[src/rtl/alarm_pkg.sv]
`default_nettype none
// +----------------------------------------------------------------------------+
// | Module      : alarm_pkg                                                    |
// | Description : Shared types and constants for the anti-theft alarm          |
// |               sequencer: interval codes, state encoding, value width.      |
// | Revision    : 1.0  initial release                                         |
// +----------------------------------------------------------------------------+
package alarm_pkg;

  // Width of a time_parameters value, in seconds.
  localparam int VALUE_W = 4;

  // Interval selector codes presented to the time_parameters store.
  localparam logic [1:0] T_ARM_DELAY       = 2'b00;
  localparam logic [1:0] T_DRIVER_DELAY    = 2'b01;
  localparam logic [1:0] T_PASSENGER_DELAY = 2'b10;
  localparam logic [1:0] T_ALARM_ON        = 2'b11;

  // Sequencer states; the encoding is exported on state_dbg.
  typedef enum logic [2:0] {
    ST_ARMED      = 3'd0,
    ST_TRIGGERED  = 3'd1,
    ST_SOUND      = 3'd2,
    ST_DISARMED   = 3'd3,
    ST_WAIT_OPEN  = 3'd4,
    ST_WAIT_CLOSE = 3'd5,
    ST_ARM_WAIT   = 3'd6
  } state_t;

endpackage
`default_nettype wire

[src/rtl/alarm_timer.sv]
`default_nettype none
// +----------------------------------------------------------------------------+
// | Module      : alarm_timer                                                  |
// | Description : Seconds countdown for the alarm sequencer. A load request    |
// |               arms a one-cycle load slot; the count is captured from value |
// |               in that slot and then decremented on every 1 Hz tick.        |
// | Ports       : clock, reset (async, active-low), clear (abort countdown),   |
// |               load (start request), tick (1 Hz), value (seconds),          |
// |               expired (1-cycle pulse on final tick), busy (in flight).     |
// | Revision    : 1.0  initial release                                         |
// +----------------------------------------------------------------------------+
module alarm_timer
  import alarm_pkg::*;
(
  input  logic               clock,
  input  logic               reset,
  input  logic               clear,
  input  logic               load,
  input  logic               tick,
  input  logic [VALUE_W-1:0] value,
  output logic               expired,
  output logic               busy
);

  logic               load_pending;
  logic               active;
  logic [VALUE_W-1:0] count;

  // A count of 1 expires on its tick; a loaded 0 is treated the same way so it
  // expires on the first tick instead of underflowing. Ticks in the load slot
  // are not counted.
  assign expired = active && !load_pending && tick && (count <= VALUE_W'(1));
  assign busy    = active || load_pending;

  always_ff @(posedge clock or negedge reset) begin
    if (!reset) begin
      load_pending <= 1'b0;
      active       <= 1'b0;
      count        <= '0;
    end else if (clear) begin
      load_pending <= 1'b0;
      active       <= 1'b0;
      count        <= '0;
    end else begin
      if (load_pending) begin
        count  <= value;
        active <= 1'b1;
      end else if (active && tick) begin
        if (count != '0) begin
          count <= count - VALUE_W'(1);
        end
        if (count <= VALUE_W'(1)) begin
          active <= 1'b0;
        end
      end
      load_pending <= load;
    end
  end

endmodule
`default_nettype wire

[src/rtl/alarm_controller.sv]
`default_nettype none
// +----------------------------------------------------------------------------+
// | Module      : alarm_controller                                             |
// | Description : Anti-theft alarm sequencer. Chooses the active interval,     |
// |               runs its countdown on the 1 Hz enable and drives the siren   |
// |               and status LED from ignition, door and reprogram inputs.     |
// | Ports       : clock, reset (async, active-low), ignition, door_driver,     |
// |               door_pass, reprogram, one_hz_enable, value[3:0] in;          |
// |               interval[1:0], siren, status_led, state_dbg[2:0] out.        |
// | Revision    : 1.0  initial release                                         |
// +----------------------------------------------------------------------------+
module alarm_controller
  import alarm_pkg::*;
#(
  parameter int BLINK_TICKS = 1
) (
  input  logic               clock,
  input  logic               reset,
  input  logic               ignition,
  input  logic               door_driver,
  input  logic               door_pass,
  input  logic               reprogram,
  input  logic               one_hz_enable,
  input  logic [VALUE_W-1:0] value,
  output logic [1:0]         interval,
  output logic               siren,
  output logic               status_led,
  output logic [2:0]         state_dbg
);

  localparam int                 BLINK_W    = (BLINK_TICKS > 1) ? $clog2(BLINK_TICKS) : 1;
  localparam logic [BLINK_W-1:0] BLINK_LAST = BLINK_W'(BLINK_TICKS - 1);

  state_t             state, state_nx;
  logic [1:0]         interval_nx;
  logic               siren_nx;
  logic               led_nx;
  logic [BLINK_W-1:0] blink, blink_nx;
  logic               start;
  logic [1:0]         start_code;
  logic               expired;
  logic               busy;
  logic               timer_done;

  alarm_timer u_timer (
    .clock   (clock),
    .reset   (reset),
    .clear   (reprogram),
    .load    (start),
    .tick    (one_hz_enable),
    .value   (value),
    .expired (expired),
    .busy    (busy)
  );

  // Only act on an expiry that belongs to a countdown still in flight.
  assign timer_done = expired && busy;

  always_ff @(posedge clock or negedge reset) begin
    if (!reset) begin
      state      <= ST_ARMED;
      interval   <= T_ARM_DELAY;
      siren      <= 1'b0;
      status_led <= 1'b0;
      blink      <= '0;
    end else begin
      state      <= state_nx;
      interval   <= interval_nx;
      siren      <= siren_nx;
      status_led <= led_nx;
      blink      <= blink_nx;
    end
  end

  always_comb begin
    state_nx    = state;
    start       = 1'b0;
    start_code  = interval;
    interval_nx = interval;
    siren_nx    = 1'b0;
    led_nx      = 1'b0;
    blink_nx    = '0;

    if (reprogram) begin
      state_nx = ST_ARMED;
    end else begin
      case (state)
        ST_ARMED: begin
          if (ignition) begin
            state_nx = ST_DISARMED;
          end else if (door_driver) begin
            state_nx   = ST_TRIGGERED;
            start      = 1'b1;
            start_code = T_DRIVER_DELAY;
          end else if (door_pass) begin
            state_nx   = ST_TRIGGERED;
            start      = 1'b1;
            start_code = T_PASSENGER_DELAY;
          end
        end
        ST_TRIGGERED: begin
          if (ignition) begin
            state_nx = ST_DISARMED;
          end else if (timer_done) begin
            state_nx   = ST_SOUND;
            start      = 1'b1;
            start_code = T_ALARM_ON;
          end
        end
        ST_SOUND: begin
          if (ignition) begin
            state_nx = ST_DISARMED;
          end else if (door_driver || door_pass) begin
            // Keep reloading so the alarm period only starts once closed.
            start      = 1'b1;
            start_code = T_ALARM_ON;
          end else if (timer_done) begin
            state_nx = ST_ARMED;
          end
        end
        ST_DISARMED: begin
          if (!ignition) begin
            state_nx = ST_WAIT_OPEN;
          end
        end
        ST_WAIT_OPEN: begin
          if (ignition) begin
            state_nx = ST_DISARMED;
          end else if (door_driver) begin
            state_nx = ST_WAIT_CLOSE;
          end
        end
        ST_WAIT_CLOSE: begin
          if (ignition) begin
            state_nx = ST_DISARMED;
          end else if (!door_driver && !door_pass) begin
            state_nx   = ST_ARM_WAIT;
            start      = 1'b1;
            start_code = T_ARM_DELAY;
          end
        end
        ST_ARM_WAIT: begin
          if (ignition) begin
            state_nx = ST_DISARMED;
          end else if (door_driver || door_pass) begin
            state_nx = ST_WAIT_CLOSE;
          end else if (timer_done) begin
            state_nx = ST_ARMED;
          end
        end
        default: state_nx = ST_ARMED;
      endcase
    end

    if (reprogram) begin
      interval_nx = T_ARM_DELAY;
    end else if (start) begin
      interval_nx = start_code;
    end

    siren_nx = (state_nx == ST_SOUND);

    // Blink phase restarts on every entry into ARMED, including a reprogram
    // issued while already ARMED.
    if (state_nx == ST_ARMED) begin
      if (state == ST_ARMED && !reprogram) begin
        led_nx   = status_led;
        blink_nx = blink;
        if (one_hz_enable) begin
          if (blink == BLINK_LAST) begin
            blink_nx = '0;
            led_nx   = ~status_led;
          end else begin
            blink_nx = blink + BLINK_W'(1);
          end
        end
      end
    end else begin
      led_nx = (state_nx == ST_TRIGGERED) || (state_nx == ST_SOUND);
    end
  end

  assign state_dbg = state;

endmodule
`default_nettype wire

[config.mk]
export PLATFORM = asap7
export DESIGN_NAME = alarm_controller
export DESIGN_NICKNAME = d
export VERILOG_FILES = /design/src/rtl/alarm_pkg.sv /design/src/rtl/alarm_timer.sv /design/src/rtl/alarm_controller.sv
export SDC_FILE = /design/constraint.sdc
export NUM_CORES = 1
export LEC_CHECK = 0
export ABC_AREA = 1
export CAP_MARGIN = 20
export CORE_AREA = 1.2 1.2 9.1 9.3
export CORNER = BC
export CTS_CLUSTER_DIAMETER = 25
export DETAILED_ROUTE_END_ITERATION = 6
export DIE_AREA = 0 0 10.3 10.5
export DONT_BUFFER_PORTS = 1
export PLACE_DENSITY_LB_ADDON = 0.08
export SYNTH_ARGS = -nofsm -noshare
export SYNTH_HDL_FRONTEND = slang
export SYNTH_SLANG_ARGS = --single-unit
[constraint.sdc]
# times in ps, capacitances in fF
create_clock -name clock -period 512 [get_ports clock]
set_clock_uncertainty 20 [all_clocks]
set_input_delay 51.2 -clock clock [delete_from_list [all_inputs] [get_ports clock]]
set_output_delay 51.2 -clock clock [all_outputs]
set_load 2 [all_outputs]
; ---- Yosys cells after proc, flatten, opt, wreduce, memory -nomap -nowiden
; Index checks and enable logic that the tools add are counted.
; Widths: inputs -> output; s select.
[totals]
ff_bits = 14
word_cells = 113
[op_classes]
n_addsub = 2
n_lt_le_gt_ge = 1
muxes = 57
n_reduce_logical = 26
n_eq_ne = 18
n_bitwise = 1
[ops]
columns = op, n
row1 = $mux 3, 16
row2 = $ne 3x3->1 const B, 9
row3 = $mux 1, 23
row4 = $mux 2, 11
row5 = $pmux 3 s7, 1
row6 = $mux 4, 4
row7 = $reduce_and 10->1, 1
row8 = $eq 3x2->1 const B, 3
row9 = $eq 3x3->1 const B, 3
row10 = $reduce_bool 3->1, 3
row11 = $pmux 2 s4, 1
row12 = $logic_and 1x1->1, 7
row13 = $eq 3x1->1 const B, 2
row14 = $logic_not 3->1, 2
row15 = $reduce_and 2->1, 3
row16 = $reduce_bool 5->1, 1
row17 = $le 4x1->1 const B, 1
row18 = $logic_not 1->1, 4
row19 = $ne 4x4->1 const B, 1
row20 = $pmux 1 s4, 1
row21 = $reduce_bool 4->1, 1
row22 = $sub 4x1->4 const B, 1
row23 = $logic_or 1x1->1, 3
row24 = $reduce_bool 2->1, 1
row25 = 2 further kinds, 2

; ---- Longest topological paths before layout
[depth]
word_depth = 13
depth_mapped = 10
ltp_nobuf = 10

; ---- By module
; A second synthesis with hierarchy kept.
[hier_totals]
cells_unflattened = 144
area_unflattened_um2 = 18.240
[modules_own_cells]
columns = module, instances, seq_area_each_um2, area_per_inst_um2, cells_per_inst
row1 = alarm_controller, 1, 2.654, 11.052, 92
row2 = alarm_timer, 1, 2.274, 7.188, 52

; ---- Least setup slack after synthesis
; OpenSTA, ideal clock, no wires.
[synth_timing]
kind = reg-to-reg
start = register state[0] (netlist: state_dbg[0])
end = register status_led
setup_slack_ps = 307.1
stages_incl_launch_ff = 10
arrival_ps = 170.1
synth_period_minus_slack_ps = 204.9
setup_ps = 14.7
cell_sequence = DFFASRHQNx1 INVx6 NAND2x2 NOR2x2 INVx1 OAI21x1 NOR3x1 OAI21x1 NOR2x2 NOR2x2
[synth_via]
elab_chain_len = 8
elab_cells_between_ends = 34
cone_classes = 10 x eq/ne / 19 x mux / 5 x reduce/logical
[synth_rtl]
columns = item, line
row1 = from (decl), alarm_controller.sv:34  ; state_t state, state_nx;
row2 = from (signal assigned), alarm_controller.sv:67  ; state <= state_nx;
row3 = "$mux 3, on equally long branches", "alarm_controller.sv:117, alarm_controller.sv:147, alarm_controller.sv:95"
row4 = "$mux 3, on equally long branches", "alarm_controller.sv:145, alarm_controller.sv:91, alarm_controller.sv:113"
row5 = "$mux 3, on equally long branches", "alarm_controller.sv:143, alarm_controller.sv:89, alarm_controller.sv:111"
row6 = $pmux 3 s7, alarm_controller.sv:87  ; case (state)
row7 = $mux 3, alarm_controller.sv:84  ; if (reprogram) begin
row8 = "$logic_not 3->1, or another cell as far along", alarm_controller.sv:165  ; if (state_nx == ST_ARMED) begin
row9 = $ne 3x3->1 (no source line) / $logic_or 1x1->1 (equally long branches), n/a
row10 = $reduce_and 2->1 (no source line) / $mux 1 (equally long branches), n/a
row11 = to (signal assigned), alarm_controller.sv:70  ; status_led <= led_nx;
row12 = to (decl), alarm_controller.sv:27  ; output logic status_led,
; Several ways; a longest one is shown, not always the timed one.
; A chain may end at the register's enable or synchronous reset.

; ---- Worst setup path after layout
[layout_timing]
start = register state[1] (netlist: state_dbg[1])
end = register status_led
; The elaborated chain is that of the path after synthesis.

==> out/qor.txt <==
Worst IR Drop VDD: 0.888 mV
Slew Limit Headroom: 74.9%
Cell Pwr Density: 6510 mW/mm^2
Area grow syn2layout: 15.0%
Setup CP Type: flop to flop
Fin area: 17.2 sq um
Die area: 108 sq um
Pwr Total: 112 uW
Synth cell types: 29
DRT Pass-1 Iters: 2
Cell taking the most area after synthesis: DFFASRHQNx1
Fill count: 299
Root Driver: BUFx2
Vias after detailed routing: 964
Final ANT Viol Nets: 0
Endpoints failing hold: 0
Max-cap viol count: 0
Crit end category: flop
Tcrit/Tclk final: 43.7%
Area contributors post-synth: DFFASRHQNx1 (33%), OAI21x1 (10%), NAND2x1 (9.4%)
Sw Ratio: 43.0%
Worst Tran Pin Value: 80.3 ps
TritonCTS Buffers: 3
GR Overflow Total: 0
Sequential share of power: 37.4%
DP Area: 16.7 sq um
Port-buffer cells: 0
Hold Slack: 2.30 ps
Dpl hpwl: 240 microns
Core Region: 61.3 sq um
Area share of the largest cell type after synthesis: 32.9%
Clock power frac: 20.3%
Status: complete, no violations
Starting DRT DRC Count: 13
Tightest Hold Check Type: input pin to asynchronous set/reset pin
Routed len/inst: 1.56 microns
Max Freq: 4.47 GHz
Most common cell on crit path: NOR2x2
Leak: 7.63 nW
Synth async-reset ratio: 100%
Placed insts: 182
RePlAce Congestion: 0.542
# DRC: 0
Share of layout cells above drive strength 1: 19.8%
Synthesized area: 15.0 sq um
NetSw: 48.2 uW
DIE HEIGHT: 10.5 microns
Power share of the combinational group: 42.3%
Crit-path slowest cell: DFFASRHQNx1
GRT Overall Usage: 3.55%
Largest net degree at the start of global routing: 14
Synth warn: 1
Setup TNS Final: 0 ps
Clock sink count: 13
Clock slew at reported path FFs: 18 ps
Setup ws final: 288 ps
Multi-input gate area: 8.41 sq um
Sequential element share of the synthesized area: 32.9%
WP data required: 511 ps
Util after Layout: 28.1%
Syn Inst Count: 115
I/O pin cnt: 18
H-tree Lvls: 1
Critical path data arrival time: 223 ps
Crit-path cells: XOR2x2 > NAND2x1 > AOI21x1 > NOR3x1 > OAI21x1 > NOR2x2 > NOR2x2
Layout Nets: 143
M2 WL: 113 microns
Antenna Cells: 0
Initial Utilization: 24.4%
Avg Synthesized Cell Area: 0.130 sq um
Post-CTS setup buffers: 0
RSZ-0062 raised after global routing: no
Finished Layout Cells: 189
Rows: 29
Yosys reg bits: 13
Max-slew violation count: 0
Sequential Area: 4.93 sq um
Internal: 63.9 uW
Clk buf depth: 2
Pre-CTS setup slack: 290 ps
DR WL M4: 23 microns
CP delay by family, top: flip-flops
Top cells by count, synth: INVx1 (17), NAND2x1 (16), DFFASRHQNx1 (13), OAI21x1 (13), NOR2x1 (9)
Die width: 10.3 microns
Final WL: 294 microns
Most frequent cell after synthesis: INVx1
DR WL M3: 145 microns
Ys flop type: DFFASRHQNx1
Mean number of vias per cell: 5.10
First-pass GRT wire length: 482 microns
Clk Latency, worst-skew pair: 31 ps
Crit path launch type: flop
# setup viols final: 0
Vias in the first global route: 984
Max incr delay on CP: 76 ps
Tmin final: 224 ps
CTS tree: done
Worst-path fanout max: 8
Worst Path Buf+Inv: 0
[what timing repair did]
item | CTS | global route
endpoints found under the hold margin | 15 | 0
resized for setup | 0 | 0
hold buffers | 3 | 0
[cell families (layout without fill, tap and decap cells)]
kind of cell / count (synthesis) / count (layout) / share of synthesized area, %
other: 1 / 13 / 0.292
buffers and inverters: 24 / 28 / 10.5
AND/OR/NAND/NOR: 41 / 41 / 28.1
XOR/XNOR: 3 / 3 / 3.31
flip-flops: 13 / 13 / 32.9
AO/OA/AOI/OAI: 33 / 33 / 24.9
[worst paths after layout]
kind / startpoint / to / slack (ps) / cells after the start
worst max register to register: state_dbg[1] / status_led / 288 / 7
worst min register to register: interval[1] / interval[1] / 18 / 1
max in group asynchronous: reset / interval[0] / 460 / 1
worst max-delay path: state_dbg[1] / status_led / 288 / 7
worst min-delay path: reset / siren / 2 / 1
min in group clock: reprogram / status_led / 6 / 3
[layout make-up]
type	count	share of cell area, %
clock buffer	4	1.69
inverter	21	6.36
multi-input combinational	77	48.9
sequential	13	28.6
tap	58	9.83
tie	13	3.31
timing repair buffer	3	1.27
[sequential cells by signal (all words and copies together), names as in the netlist]
| signal | cells |
|---|---|
| siren | 1 |
| state_dbg | 3 |
| status_led | 1 |
| interval | 2 |
| u_timer.count | 4 |
| u_timer.active | 1 |
| u_timer.load_pending | 1 |
[routing by layer]
metal | up-vias | part of all wire [%] | track usage, %
M1 | 387 | - | -
M2 | 531 | 38 | 6.82
M7 | - | 0 | 0
M4 | 12 | 7.8 | 1.68
M6 | 0 | 0 | 0
M3 | 34 | 49 | 7.22
M5 | 0 | 4.1 | 1.58
[power groups by stage]
stage / Sequential [mW] / Clock [mW] / Combinational [mW]
global route: 0.0424 / 0.0254 / 0.0503
CTS: 0.0419 / 0.0239 / 0.0480
floorplan: 0.0402 / 0 / 0.0477
detailed placement: 0.0427 / 0 / 0.0465
global placement: 0.0427 / 0 / 0.0467
finish: 0.0419 / 0.0228 / 0.0474
[layout by cell type (no fill, tap or decap)]
master	Yosys	final
AND2x2	3	3
AND3x1	2	2
AO21x1	6	6
AO22x1	4	4
AO32x1	1	1
AOI21x1	4	4
AOI22x1	1	1
BUFx2	1	7
DFFASRHQNx1	13	13
INVx1	17	17
INVx3	2	2
INVx4	1	1
INVx6	1	1
NAND2x1	16	16
NAND2x2	1	1
NAND3x1	3	3
NOR2x1	9	9
NOR2x2	4	4
NOR3x1	1	1
OA211x2	1	1
OA21x2	3	3
OAI21x1	13	13
OR2x2	1	1
OR5x1	1	1
TIEHIx1	1	13
XNOR2x1	1	1
XOR2x2	2	2
Note: power is estimated with default switching activity, not from simulation.
